## config.mk

```make
export PLATFORM = asap7
export DESIGN_NAME = time_display_driver
export DESIGN_NICKNAME = d
export VERILOG_FILES = /design/src/rtl/time_display_driver_pkg.sv /design/src/rtl/time_display_driver_bin6_to_bcd.sv /design/src/rtl/time_display_driver.sv
export SDC_FILE = /design/constraint.sdc
export NUM_CORES = 1
export LEC_CHECK = 0
export BUFFER_PORTS_ARGS = -buffer_cell BUFx3_ASAP7_75t_R
export CORE_MARGIN = 3
export CORE_UTILIZATION = 35
export CORNER = TC
export DETAILED_ROUTE_END_ITERATION = 10
export PLACE_DENSITY = 0.62
export SYNTH_ARGS = -nofsm -noshare
export SYNTH_HDL_FRONTEND = slang
export SYNTH_HIERARCHICAL = 1
export SYNTH_MINIMUM_KEEP_SIZE = 0
export SYNTH_SLANG_ARGS = --single-unit
```

## constraint.sdc

```tcl
# times in ps, capacitances in fF
create_clock -name clk -period 768 [get_ports clk]
set_input_delay 230.4 -clock clk [delete_from_list [all_inputs] [get_ports clk]]
set_output_delay 230.4 -clock clk [all_outputs]
set_load 5 [all_outputs]
```

## src/rtl/time_display_driver_pkg.sv

```systemverilog
// Shared definitions for the time display driver: time bus layout, FSM
// state encoding and the active-low 7-segment table.
package time_display_driver_pkg;

   // Packed time/date bus field positions
   localparam int unsigned F2_MSB = 16;
   localparam int unsigned F2_LSB = 12;
   localparam int unsigned F1_MSB = 11;
   localparam int unsigned F1_LSB = 6;
   localparam int unsigned F0_MSB = 5;
   localparam int unsigned F0_LSB = 0;

   localparam int unsigned TIME_W     = 17;
   localparam int unsigned FIELD_W    = 6;
   localparam int unsigned DIGIT_W    = 4;
   localparam int unsigned NUM_DIGITS = 6;
   localparam int unsigned SEG_W      = 7;
   localparam int unsigned MAX_MS     = 59;

   // Latched copy of the incoming bus
   typedef struct packed {
      logic [F2_MSB-F2_LSB:0] f2;
      logic [F1_MSB-F1_LSB:0] f1;
      logic [F0_MSB-F0_LSB:0] f0;
   } time_bus_t;

   typedef enum logic [1:0] {
      ST_IDLE   = 2'd0,
      ST_CONV   = 2'd1,
      ST_COMMIT = 2'd2
   } conv_state_e;

   localparam logic [SEG_W-1:0] BLANK = 7'h7F;

   // Active-low {g,f,e,d,c,b,a}; entry 0 is the rightmost element
   localparam logic [9:0][SEG_W-1:0] SEG_TABLE = {
      7'h10, 7'h00, 7'h78, 7'h02, 7'h12,
      7'h19, 7'h30, 7'h24, 7'h79, 7'h40
   };

   // Non-decimal digit values render as blank
   function automatic logic [SEG_W-1:0] seg_encode(input logic [DIGIT_W-1:0] digit);
      logic [SEG_W-1:0] s;
      s = BLANK;
      if (digit <= 4'd9) s = SEG_TABLE[digit];
      return s;
   endfunction

endpackage

```

## src/rtl/time_display_driver_bin6_to_bcd.sv

```systemverilog
// Iterative 6-bit binary to two-digit BCD converter (shift-add-3).
// Ports: clk, rst (sync, active-low), start (loads bin and performs the
// first shift), bin[5:0], tens/ones (valid while ready=1), ready (one-cycle
// pulse after the sixth shift).
module time_display_driver_bin6_to_bcd
   import time_display_driver_pkg::*;
(
   input  logic               clk,
   input  logic               rst,
   input  logic               start,
   input  logic [FIELD_W-1:0] bin,
   output logic [DIGIT_W-1:0] tens,
   output logic [DIGIT_W-1:0] ones,
   output logic               ready
);

   logic [FIELD_W-1:0]   bin_q;
   logic [2*DIGIT_W-1:0] bcd_q;
   logic [2*DIGIT_W-1:0] bcd_adj;
   logic [2:0]           cnt_q;
   logic                 ready_q;

   // Add 3 to any nibble >= 5 ahead of the next shift
   always_comb begin
      bcd_adj = bcd_q;
      if (bcd_q[3:0] >= 4'd5) bcd_adj[3:0] = bcd_q[3:0] + 4'd3;
      if (bcd_q[7:4] >= 4'd5) bcd_adj[7:4] = bcd_q[7:4] + 4'd3;
   end

   // Start performs shift 1 (BCD is zero, so no adjust); cnt_q counts shifts done
   always_ff @(posedge clk) begin
      if (!rst) begin
         bin_q   <= '0;
         bcd_q   <= '0;
         cnt_q   <= '0;
         ready_q <= 1'b0;
      end else begin
         ready_q <= 1'b0;
         if (start) begin
            bcd_q <= {7'd0, bin[FIELD_W-1]};
            bin_q <= {bin[FIELD_W-2:0], 1'b0};
            cnt_q <= 3'd1;
         end else if (cnt_q != 3'd0) begin
            {bcd_q, bin_q} <= {bcd_adj, bin_q} << 1;
            if (cnt_q == 3'd5) begin
               cnt_q   <= 3'd0;
               ready_q <= 1'b1;
            end else begin
               cnt_q <= cnt_q + 3'd1;
            end
         end
      end
   end

   assign tens  = bcd_q[7:4];
   assign ones  = bcd_q[3:0];
   assign ready = ready_q;

endmodule

```

## src/rtl/time_display_driver.sv

```systemverilog
// Accepts a packed {f2,f1,f0} time word, converts each field to two BCD
// digits through one shared sequential converter, and scans the six digits
// onto a multiplexed common-anode 7-segment display.
// Ports: clk, rst (sync, active-low), in_time[16:0], in_valid, disp_en;
// busy, done (commit pulse), range_err, seg[6:0], dp, an[5:0] (all active-low
// display outputs, an[5] = f2 tens ... an[0] = f0 ones).
module time_display_driver
   import time_display_driver_pkg::*;
#(
   parameter int unsigned SCAN_DIV = 4,
   parameter bit          DP_EN    = 1'b1
)(
   input  logic                  clk,
   input  logic                  rst,
   input  logic [TIME_W-1:0]     in_time,
   input  logic                  in_valid,
   input  logic                  disp_en,
   output logic                  busy,
   output logic                  done,
   output logic                  range_err,
   output logic [SEG_W-1:0]      seg,
   output logic                  dp,
   output logic [NUM_DIGITS-1:0] an
);

   localparam int unsigned DIV_W = (SCAN_DIV > 1) ? $clog2(SCAN_DIV) : 1;

   conv_state_e                            state_q;
   time_bus_t                              time_q;
   logic [1:0]                             field_sel_q;
   logic [2:0]                             cnt_q;
   logic [4*DIGIT_W-1:0]                   stage_q;
   logic [NUM_DIGITS-1:0][DIGIT_W-1:0]     digits_q;
   logic                                   busy_q;
   logic                                   done_q;
   logic                                   range_err_q;

   logic [FIELD_W-1:0] conv_bin;
   logic               conv_start;
   logic [DIGIT_W-1:0] conv_tens;
   logic [DIGIT_W-1:0] conv_ones;
   logic               conv_ready;

   // Field currently routed to the converter
   always_comb begin
      conv_bin = time_q.f0;
      case (field_sel_q)
         2'd2:    conv_bin = FIELD_W'(time_q.f2);
         2'd1:    conv_bin = time_q.f1;
         default: conv_bin = time_q.f0;
      endcase
   end

   // Launch the converter at the first cycle of each 6-shift field slot
   assign conv_start = (state_q == ST_CONV) && (cnt_q == 3'd0);

   time_display_driver_bin6_to_bcd u_bcd (
      .clk   (clk),
      .rst   (rst),
      .start (conv_start),
      .bin   (conv_bin),
      .tens  (conv_tens),
      .ones  (conv_ones),
      .ready (conv_ready)
   );

   // Conversion sequencer; finished fields queue in stage_q so the six
   // displayed digits change only at commit
   always_ff @(posedge clk) begin
      if (!rst) begin
         state_q     <= ST_IDLE;
         time_q      <= '0;
         field_sel_q <= 2'd0;
         cnt_q       <= 3'd0;
         stage_q     <= '0;
         digits_q    <= '0;
         busy_q      <= 1'b0;
         done_q      <= 1'b0;
         range_err_q <= 1'b0;
      end else begin
         done_q <= 1'b0;
         if (conv_ready) stage_q <= {stage_q[2*DIGIT_W-1:0], conv_tens, conv_ones};
         case (state_q)
            ST_IDLE: begin
               if (in_valid) begin
                  time_q.f2   <= in_time[F2_MSB:F2_LSB];
                  time_q.f1   <= in_time[F1_MSB:F1_LSB];
                  time_q.f0   <= in_time[F0_MSB:F0_LSB];
                  field_sel_q <= 2'd2;
                  cnt_q       <= 3'd0;
                  busy_q      <= 1'b1;
                  state_q     <= ST_CONV;
               end
            end
            ST_CONV: begin
               if (cnt_q == 3'd5) begin
                  cnt_q <= 3'd0;
                  if (field_sel_q == 2'd0) state_q <= ST_COMMIT;
                  else                     field_sel_q <= field_sel_q - 2'd1;
               end else begin
                  cnt_q <= cnt_q + 3'd1;
               end
            end
            ST_COMMIT: begin
               // f0 result is still on the converter outputs this cycle
               digits_q    <= {stage_q, conv_tens, conv_ones};
               range_err_q <= (time_q.f1 > 6'(MAX_MS)) || (time_q.f0 > 6'(MAX_MS));
               done_q      <= 1'b1;
               busy_q      <= 1'b0;
               state_q     <= ST_IDLE;
            end
            default: state_q <= ST_IDLE;
         endcase
      end
   end

   assign busy      = busy_q;
   assign done      = done_q;
   assign range_err = range_err_q;

   // Scanner: free-running divider and digit index
   logic [DIV_W-1:0]      div_q, div_d;
   logic [2:0]            idx_q, idx_d;
   logic [SEG_W-1:0]      seg_q;
   logic [NUM_DIGITS-1:0] an_q;
   logic                  dp_q;

   always_comb begin
      div_d = div_q + DIV_W'(1);
      idx_d = idx_q;
      if (div_q == DIV_W'(SCAN_DIV - 1)) begin
         div_d = '0;
         idx_d = (idx_q == 3'd5) ? 3'd0 : idx_q + 3'd1;
      end
   end

   // Outputs follow the next index so they change on the same edge as it
   always_ff @(posedge clk) begin
      if (!rst) begin
         div_q <= '0;
         idx_q <= 3'd0;
         seg_q <= BLANK;
         an_q  <= '1;
         dp_q  <= 1'b1;
      end else begin
         div_q <= div_d;
         idx_q <= idx_d;
         if (disp_en) begin
            an_q  <= ~(6'b1 << idx_d);
            seg_q <= seg_encode(digits_q[idx_d]);
            dp_q  <= !(DP_EN && ((idx_d == 3'd2) || (idx_d == 3'd4)));
         end else begin
            an_q  <= '1;
            seg_q <= BLANK;
            dp_q  <= 1'b1;
         end
      end
   end

   assign seg = seg_q;
   assign an  = an_q;
   assign dp  = dp_q;

endmodule

```

==> results of run 1 <==
==> how the worst max path moves through the flow <==
stage / slack [ps] / cells after the start / start / to
detailed placement: 303 / 4 / rst / seg[1]
global placement: 306 / 4 / rst / seg[1]
finish: 373 / 4 / rst / seg[1]
CTS: 374 / 2 / busy / busy
floorplan: 367 / 5 / in_valid / time_q[7]
global route: 360 / 7 / idx_q[1] / seg[3]
==> cell type report <==
class | count | area [µm²] | area share [%]
repair buffers | 39 | 3.41 | 4.50
multi-input cells | 330 | 33.9 | 44.8
clock buffers | 13 | 1.66 | 2.19
well taps | 102 | 2.97 | 3.93
flip-flops and latches | 103 | 30.0 | 39.7
clock inverters | 3 | 0.262 | 0.346
inverters | 79 | 3.48 | 4.60
==> cells by family after synthesis <==
logic type,after synthesis
simple gates,167
xor+xnor,4
flops,103
compound gates,159
buf+inv,110
==> registers in the layout (all words and copies together) (netlist names), 2 cells and up <==
name / count
digits_q: 24
time_q: 17
stage_q: 16
u_bcd/bcd_q: 8
seg: 7
an: 6
u_bcd/bin_q: 5
cnt_q: 3
idx_q: 3
u_bcd/cnt_q: 3
div_q: 2
field_sel_q: 2
state_q: 2
==> critical path, stage by stage <==
cell and delay, ps:
BUFx3 56, NAND2x1 82, OR2x2 39, OA33x2 24
==> where the power goes <==
part / switching (mW) / internal, mW
Clock: 0.0531 / 0.0421
Combinational: 0.0639 / 0.0598
Sequential: 0.0232 / 0.192
==> cell usage in the layout, fill, tap and decap left out, drive strengths merged, types with 2 or more instances in the layout <==
cell,n
AO32,5
OR3,12
BUF,52
NOR2,21
AND4,4
OR2,5
AO21,38
NAND2,85
AND3,8
XNOR2,3
AND2,23
OR4,7
AOI21,4
INV,82
AOI221,3
DFFHQN,103
OA22,2
OA211,77
OAI21,3
AOI211,7
OA21,13
==> through the flow <==
| step | instance area (µm²) | instances | setup WS (ps) | hold slack, ps |
|---|---|---|---|---|
| finish | 75.7 | 669 | 373 | 60.6 |
| global route | 75.7 | 669 | 360 | 65.0 |
| CTS | 75.7 | 669 | 374 | 61.9 |
| detailed placement | 73.8 | 653 | 303 | 65.4 |
| global placement | 73.8 | 653 | 306 | 64.2 |
| floorplan | 70.0 | 543 | 367 | 61.9 |
==> metal layers <==
| layer | vias up | share of wire [%] | GRT usage, % |
|---|---|---|---|
| M7 | - | 0 | 0 |
| M6 | 0 | 0 | 0 |
| M5 | 0 | 1.6 | 0.825 |
| M4 | 17 | 8.1 | 1.92 |
| M3 | 134 | 48 | 7.23 |
| M2 | 2419 | 42 | 7.69 |
| M1 | 1876 | - | - |
==> run_results.csv, run 1 <==
group,metric,value,unit
cts,clock_latency,67,ps
critical_path,cp.arrival,448,ps
grt,grt_pass1_wl,1980,µm
timing,finalSetupTns,0,ps
cts,cts.hold.buffers_added,0,
critical_path,cp.required,821,ps
final_layout,antenna_cells,0,
logic_synthesis,yosysMostFrequentCell,"DFFHQNx1",
drt,dr.pass1.iters,4,
final_layout,fill_cells,935,
logic_synthesis,synth.area.top_cells,"DFFHQNx1 43%, OA211x2 13%, NAND2x1 11%",
final_layout,finalCoreUtilization,39.0,%
timing,fin_crit,395,ps
drt,drt-total-wl,1210,µm
cts,cts_tree,"built",
logic_synthesis,syn_nets,564,
final_layout,finalNetCount,583,
logic_synthesis,ys_types,37,
hold_path,hp-start,"u_bcd/cnt_q[1]",
timing,skew,4.91,ps
cts,cts.sinks,103,
logic_synthesis,synth_warnings,33,
logic_synthesis,yosys-top-cells-count,"103 x DFFHQNx1, 85 x NAND2x1, 78 x INVx1, 77 x OA211x2, 38 x AO21x1",
critical_path,r2r_cells,7,
grt,grt_max_degree,80,
floorplan,die_x,20.1,µm
critical_path,critPathCaptureType,"flip-flop",
logic_synthesis,syn_area,70.0,µm²
critical_path,cp_max_fo,79,
floorplan,core-area,194,µm²
logic_synthesis,synth_compound_area_share,26.2,%
logic_synthesis,synth-simple-area-share,21.3,%
hold_path,hold_end,"u_bcd/ready",
final_layout,drive_above_1_share,32.3,%
place,dpl.hpwl,865,µm
logic_synthesis,synthFlopType,"DFFHQNx1",
cts,htree_levels,3,
drt,drc,0,
critical_path,rrSetupSlack,375,ps
pwr,ir_worst_vdd,0.00147,V
logic_synthesis,synth-async-reset-ratio,0,%
cts,cts_setup_buffers,0,
place,gp_congestion,0.561,
timing,rsz0062_at_grt,"false",
cts,cts_root_buf,"BUFx4",
outcome,status,"finished clean",
floorplan,die_h,20.1,µm
cts,clk_pin_slew,29,ps
pwr,p_total,0.434,mW
drt,drt_iter0_drc,197,
floorplan,dieArea,406,µm²
logic_synthesis,avgSynthCellArea,0.129,µm²
run,cap_violations,0,
logic_synthesis,synth_seq_area_share,42.9,%
logic_synthesis,ys_seq_elements,103,
floorplan,rows,51,
critical_path,reg2reg_from,"idx_q[1]",
drt,antenna_left,0,
logic_synthesis,synthXorXnorAreaFrac,0.937,%
hold_path,hold_path.class,"flip-flop to flip-flop",
drt,dr_wl_m3,582,µm
timing,hold_viol,0,
floorplan,start_util,36.1,%
timing,worstMarginPinSlew,221,ps
timing,period_share,51.5,%
grt,track_usage,3.64,%
logic_synthesis,synth_top_area_share,42.9,%
cts,cts_buffers,9,
critical_path,worstSetupPathType,"primary input to flip-flop",
final_layout,area_delta_synth_final,8.14,%
critical_path,worst_setup_path_start_kind,"primary input",
drt,dr_wl_m4,98,µm
cts,clk_path_buf_depth,2,
timing,setup_viol,0,
timing,slew_headroom,31.0,%
place,numPortBuffers,37,
grt,grt_pass1_vias,4226,
logic_synthesis,synth_top_cell_by_area,"DFFHQNx1",
floorplan,io_pins,38,
drt,via_per_inst,6.65,
drt,num_vias,4446,
logic_synthesis,postSynthCellCount,543,
critical_path,rr_endpoint,"seg[3]",
drt,routedWlPerCell,1.80,µm
logic_synthesis,synth_comb_area_leader,"compound AO/OA/AOI/OAI gates",
cts,ctsResizeCount,0,
pwr,power_density,5730,mW/mm²
drt,wl_m2,505,µm
grt,overflow,0,
logic_synthesis,synth_fa_ha_area_share,0,%
pwr,p_leak,69.1,nW
timing,slew_violations,0,
timing,fmax,2530,MHz
hold_path,whs_path_depth,1,
Power figures use the tool's default switching activity.
==> run 2, diff against run 1 <==
Clock period 768 ps to 375 ps, I/O delays scaled along.
==> run 2 against run 1 <==
Compared with the run above:
- utilization rose by 0.47 points
- wire length did not move
- global-route usage fell by 0.057 points
- first-iteration DRC count rose by 1.0%
- combinational power rose by 110%
- die area did not move
- non-clock buffer count rose by 10
- sequential power rose by 100%
- count of clock-buffer cells in the layout rose by 1
- clock power rose by 110%
- largest power group unchanged
- highest routed layer unchanged
==> run_results.csv, run 2 (synthesis gave the netlist of run 1 again) <==
group,metric,value,unit
pwr,ir_worst_vdd,0.00282,V
floorplan,rows,51,
final_layout,reg.largest.list,"digits_q: 24 flops, time_q: 17 flops, stage_q: 16 flops",
cts,cts_root_buf,"BUFx4",
timing,worstMarginPinSlew,157,ps
timing,slew_violations,0,
grt,m2_usage,7.74,%
timing,setup_viol,0,
drt,num_vias,4433,
hold_path,hold_path.class,"flip-flop to flip-flop",
cts,cts.sinks,103,
drt,drt_iter0_drc,199,
run,cap_violations,0,
grt,overflow,0,
timing,final.setup.worst_slack,15.4,ps
pwr,p_int,0.609,mW
timing,fin_crit,360,ps
pwr,clkPwrFrac,22.0,%
floorplan,io_pins,38,
cts,cts_buffers,9,
final_layout,antenna_cells,0,
final_layout,regMostFlops,"digits_q",
final_layout,area_delta_synth_final,9.45,%
final_layout,layout_common_cells,"103 x DFFHQNx1, 85 x NAND2x1, 78 x INVx1, 77 x OA211x2, 49 x BUFx3",
outcome,status,"finished clean",
cts,clk_pin_slew,28,ps
critical_path,cp_common_cell,"OR4x1",
drt,wl_m2,509,µm
place,gp_congestion,0.542,
final_layout,drive_above_1_share,33.4,%
place,dpl.hpwl,897,µm
floorplan,die_x,20.1,µm
pwr,p_leak,70.6,nW
pwr,switching_share,32.0,%
timing,fmax,2780,MHz
grt,grt_max_degree,42,
place,dp_slack,20.9,ps
cts,clk_path_buf_depth,2,
pwr,comb_power_share,29.6,%
timing,rsz0062_at_grt,"false",
critical_path,critPathCaptureType,"flip-flop",
cts,cts_tree,"built",
cts,cts.hold.buffers_added,0,
final_layout,largest_register_ffs,24,
place,numPortBuffers,37,
cts,clock_latency,67,ps
critical_path,crit_slowest_cell,"DFFHQNx1",
final_layout,finalNetCount,593,
grt,track_usage,3.58,%
critical_path,rr_endpoint,"seg[3]",
pwr,p_total,0.895,mW
grt,busiest_layer,"M2",
final_layout,final_common_cell,"DFFHQNx1",
timing,hold_viol,0,
pwr,power_frac_seq,48.4,%
floorplan,dieArea,406,µm²
drt,drt-total-wl,1210,µm
cts,cts_setup_buffers,0,
critical_path,cp-startpoint,"div_q[0]",
drt,dr_wl_m3,570,µm
critical_path,cp.required,439,ps
critical_path,cp_max_fo,8,
timing,slew_headroom,50.9,%
timing,period_share,95.9,%
grt,grt_pass1_wl,1930,µm
cts,htree_levels,3,
grt,grt_use_m3,6.90,%
critical_path,rrSetupSlack,15,ps
drt,via_per_inst,6.53,
timing,skew,5.01,ps
place,placed_area,74.7,µm²
final_layout,fill_cells,956,
grt,m4_usage,2.02,%
cts,ctsResizeCount,0,
critical_path,slowest_delay,86,ps
critical_path,crit_chain,"NOR2x2, XNOR2x1, BUFx3, AOI221x1, OA21x2, OR4x1, AO21x1, OR4x1",
critical_path,cp.arrival,424,ps
critical_path,critPathCapture,"seg[3]",
timing,finalSetupTns,0,ps
floorplan,start_util,36.1,%
drt,drc,0,
critical_path,worstSetupPathType,"flip-flop to flip-flop",
drt,routedWlPerCell,1.78,µm
critical_path,worst_setup_path_start_kind,"flip-flop",
pwr,p_switching,0.286,mW
floorplan,die_h,20.1,µm
drt,dr.pass1.iters,4,
grt,grt_pass1_vias,4027,
critical_path,reg2reg_from,"div_q[0]",
pwr,power_density,11700,mW/mm²
drt,dr_wl_m4,108,µm
timing,whs,64.7,ps
drt,antenna_left,0,
critical_path,r2r_cells,8,
floorplan,core-area,194,µm²
final_layout,design_area,76.7,µm²
-- run 2: critical path: cells and delay by family, from the launching register on --
family          cells  cell delay (ps)
xor+xnor            1               35
simple gates        3              117
buf+inv             1               34
flops               1               86
compound gates      3               82
-- run 2: how the worst min path moves through the flow --
stage	startpoint	slack (ps)	end	depth (start not counted)
final	u_bcd/cnt_q[1]	65	u_bcd/ready	1
after CTS	u_bcd/cnt_q[1]	65	u_bcd/ready	1
after detailed placement	u_bcd/cnt_q[1]	66	u_bcd/ready	1
after floorplan	u_bcd/cnt_q[1]	62	u_bcd/ready	1
after global placement	u_bcd/cnt_q[1]	64	u_bcd/ready	1
after global routing	in_time[10]	65	time_q[10]	2
-- run 2: layout make-up --
cell class | count | area, µm² | area share [%]
Clock buffer | 14 | 1.76 | 2.30
Clock inverter | 2 | 0.204 | 0.266
Inverter | 79 | 3.48 | 4.55
Multi-Input combinational cell | 330 | 33.9 | 44.2
Sequential cell | 103 | 30.0 | 39.2
Tap cell | 102 | 2.97 | 3.88
Timing Repair Buffer | 49 | 4.29 | 5.59
-- run 2: power groups by stage --
stage                     clock [mW]  sequential, mW  combinational, mW
after floorplan                    0           0.442              0.246
final                          0.197           0.434              0.265
after detailed placement           0           0.448              0.266
after CTS                      0.201           0.434              0.267
after global placement             0           0.448              0.263
after global routing           0.210           0.437              0.280
-- run 2: per-stage QoR --
step           utilization, %  std cells
4_1_cts                  39.5        679
5_1_grt                  39.5        679
3_5_place_dp             38.5        663
3_3_place_gp             38.5        663
6_report                 39.5        679
2_1_floorplan               -        543
-- run 2: metal layers --
layer	part of all wire, %	up-vias
M1	-	1896
M2	42	2355
M3	47	158
M4	9.0	24
M5	1.4	0
M6	0	0
M7	0	-
==> run 3, diff against run 2 <==
Settings changed: CTS_BUF_LIST set to BUFx16f_ASAP7_75t_R, PLACE_DENSITY 0.62 to 0.59.
==> run 3 against run 2 <==
Compared with the run above:
- register-to-register slack hardly changed
- global-route usage up 0.21 points
- first-iteration DRC count down 40%
- maximum frequency rose by 0.16%
- worst setup slack improved by 0.57 ps
- combinational power is essentially flat
- via count grew 2.2%
- clock skew fell by 0.85 ps
- final cell count down 0.29%
- clock power up 61%
- critical path depth fell by 1
==> run_results.csv, run 3 (synthesis gave the netlist of run 1 again) <==
group,metric,value,unit
cts,cts_root_buf,"BUFx16f",
critical_path,rr_endpoint,"seg[3]",
cts,cts.sinks,103,
place,dpl.hpwl,911,µm
final_layout,drive_above_1_share,33.0,%
floorplan,io_pins,38,
critical_path,rrSetupSlack,16,ps
drt,drt-total-wl,1250,µm
pwr,power_density,13100,mW/mm²
timing,period_share,95.7,%
timing,whs,62.7,ps
timing,rsz0062_at_grt,"false",
critical_path,cp.required,417,ps
final_layout,area_delta_synth_final,11.6,%
drt,dr.pass1.iters,4,
floorplan,dieArea,406,µm²
cts,clock_latency,49,ps
cts,htree_levels,3,
cts,clk_pin_slew,12,ps
floorplan,start_util,36.1,%
drt,via_per_inst,6.69,
critical_path,reg2reg_from,"div_q[1]",
final_layout,reg.largest.list,"digits_q: 24 flops, time_q: 17 flops, stage_q: 16 flops",
timing,fmax,2790,MHz
cts,cts.hold.buffers_added,0,
cts,ctsResizeCount,0,
cts,clk_path_buf_depth,2,
grt,overflow,0,
outcome,status,"finished clean",
grt,grt_pass1_wl,2040,µm
hold_path,hold_end,"u_bcd/ready",
grt,grt_pass1_vias,4215,
timing,worstMarginPinSlew,158,ps
critical_path,cp.arrival,401,ps
final_layout,final_common_cell,"DFFHQNx1",
floorplan,die_x,20.1,µm
critical_path,r2r_cells,7,
timing,slew_headroom,50.7,%
grt,grt_max_degree,44,
cts,cts_setup_buffers,0,
grt,track_usage,3.78,%
critical_path,worstSetupPathType,"flip-flop to flip-flop",
place,gp_congestion,0.537,
drt,antenna_left,0,
final_layout,regMostFlops,"digits_q",
run,cap_violations,0,
cts,cts_buffers,9,
hold_path,hold_path.class,"flip-flop to flip-flop",
timing,finalSetupTns,0,ps
timing,skew,4.15,ps
timing,hold_viol,0,
drt,drt_iter0_drc,120,
drt,num_vias,4530,
final_layout,layout_common_cells,"102 x DFFHQNx1, 85 x NAND2x1, 80 x INVx1, 77 x OA211x2, 47 x BUFx3",
floorplan,core-area,194,µm²
timing,fin_crit,359,ps
critical_path,worst_setup_path_start_kind,"flip-flop",
final_layout,antenna_cells,0,
critical_path,cp_max_fo,10,
final_layout,multi_input_comb_area,33.9,µm²
hold_path,hp-start,"u_bcd/cnt_q[1]",
final_layout,register_area,30.0,µm²
pwr,ir_worst_vdd,0.00372,V
hold_path,whs_path_depth,1,
drt,drc,0,
timing,setup_viol,0,
floorplan,die_h,20.1,µm
critical_path,critPathCaptureType,"flip-flop",
final_layout,fill_cells,921,
final_layout,finalNetCount,591,
pwr,p_leak,73.4,nW
timing,slew_violations,0,
cts,cts_tree,"built",
final_layout,largest_register_ffs,24,
drt,routedWlPerCell,1.84,µm
floorplan,rows,51,
place,numPortBuffers,37,
-- run 3: final cells by class --
| type | count | share of cell area, % |
|---|---|---|
| sequential | 103 | 38.5 |
| clock inverter | 6 | 0.522 |
| inverter | 79 | 4.46 |
| clock buffer | 10 | 4.10 |
| multi-input combinational | 330 | 43.4 |
| tap | 102 | 3.81 |
| timing repair buffer | 47 | 5.26 |
-- run 3: per-stage QoR --
stage | power [mW] | instances | cell area (µm²) | worst slack [ps] | utilization (%)
global placement | 0.710 | 661 | 74.5 | 24.5 | 38.4
global route | 1.05 | 677 | 78.1 | 0.745 | 40.3
finish | 1.02 | 677 | 78.1 | 16.0 | 40.3
floorplan | 0.687 | 543 | 70.0 | 53.0 | -
CTS | 1.03 | 677 | 78.1 | 11.7 | 40.3
detailed placement | 0.714 | 661 | 74.5 | 17.0 | 38.4
-- run 3: per-layer routing --
layer | routed length (µm) | up-vias | share of wire (%) | GRT usage [%]
M3 | 599 | 168 | 48 | 7.33
M1 | - | 1892 | - | -
M7 | 0 | - | 0 | 0
M5 | 29 | 0 | 2.3 | 1.16
M2 | 512 | 2446 | 41 | 8.10
M6 | 0 | 0 | 0 | 0
M4 | 104 | 24 | 8.3 | 1.85
-- run 3: where the power goes --
part	total, mW	switching, mW	internal (mW)	leakage [nW]
clock network	0.317	0.128	0.188	5.53
logic	0.265	0.140	0.125	45.0
registers	0.439	0.0398	0.399	22.8
total	1.02	0.308	0.713	73.4
-- run 3: worst max-delay path by stage --
stage          startpoint     end  slack [ps]  cells past startpoint
2_1_floorplan    div_q[1]  seg[3]          53                      9
3_3_place_gp     div_q[0]  seg[3]          24                      7
3_5_place_dp     div_q[0]  seg[3]          17                      7
4_1_cts          div_q[0]  seg[3]          12                      7
5_1_grt          div_q[1]  seg[3]         0.7                      8
6_report         div_q[1]  seg[3]          16                      7
-- run 3: worst max-delay path, cell delays in order, from the launching register on --
cell and delay, ps:
DFFHQNx1 77, NOR2x2 31, XNOR2x1 43, OA211x2 49
OA21x2 31, OR4x1 53, AO21x1 32, OR4x1 34
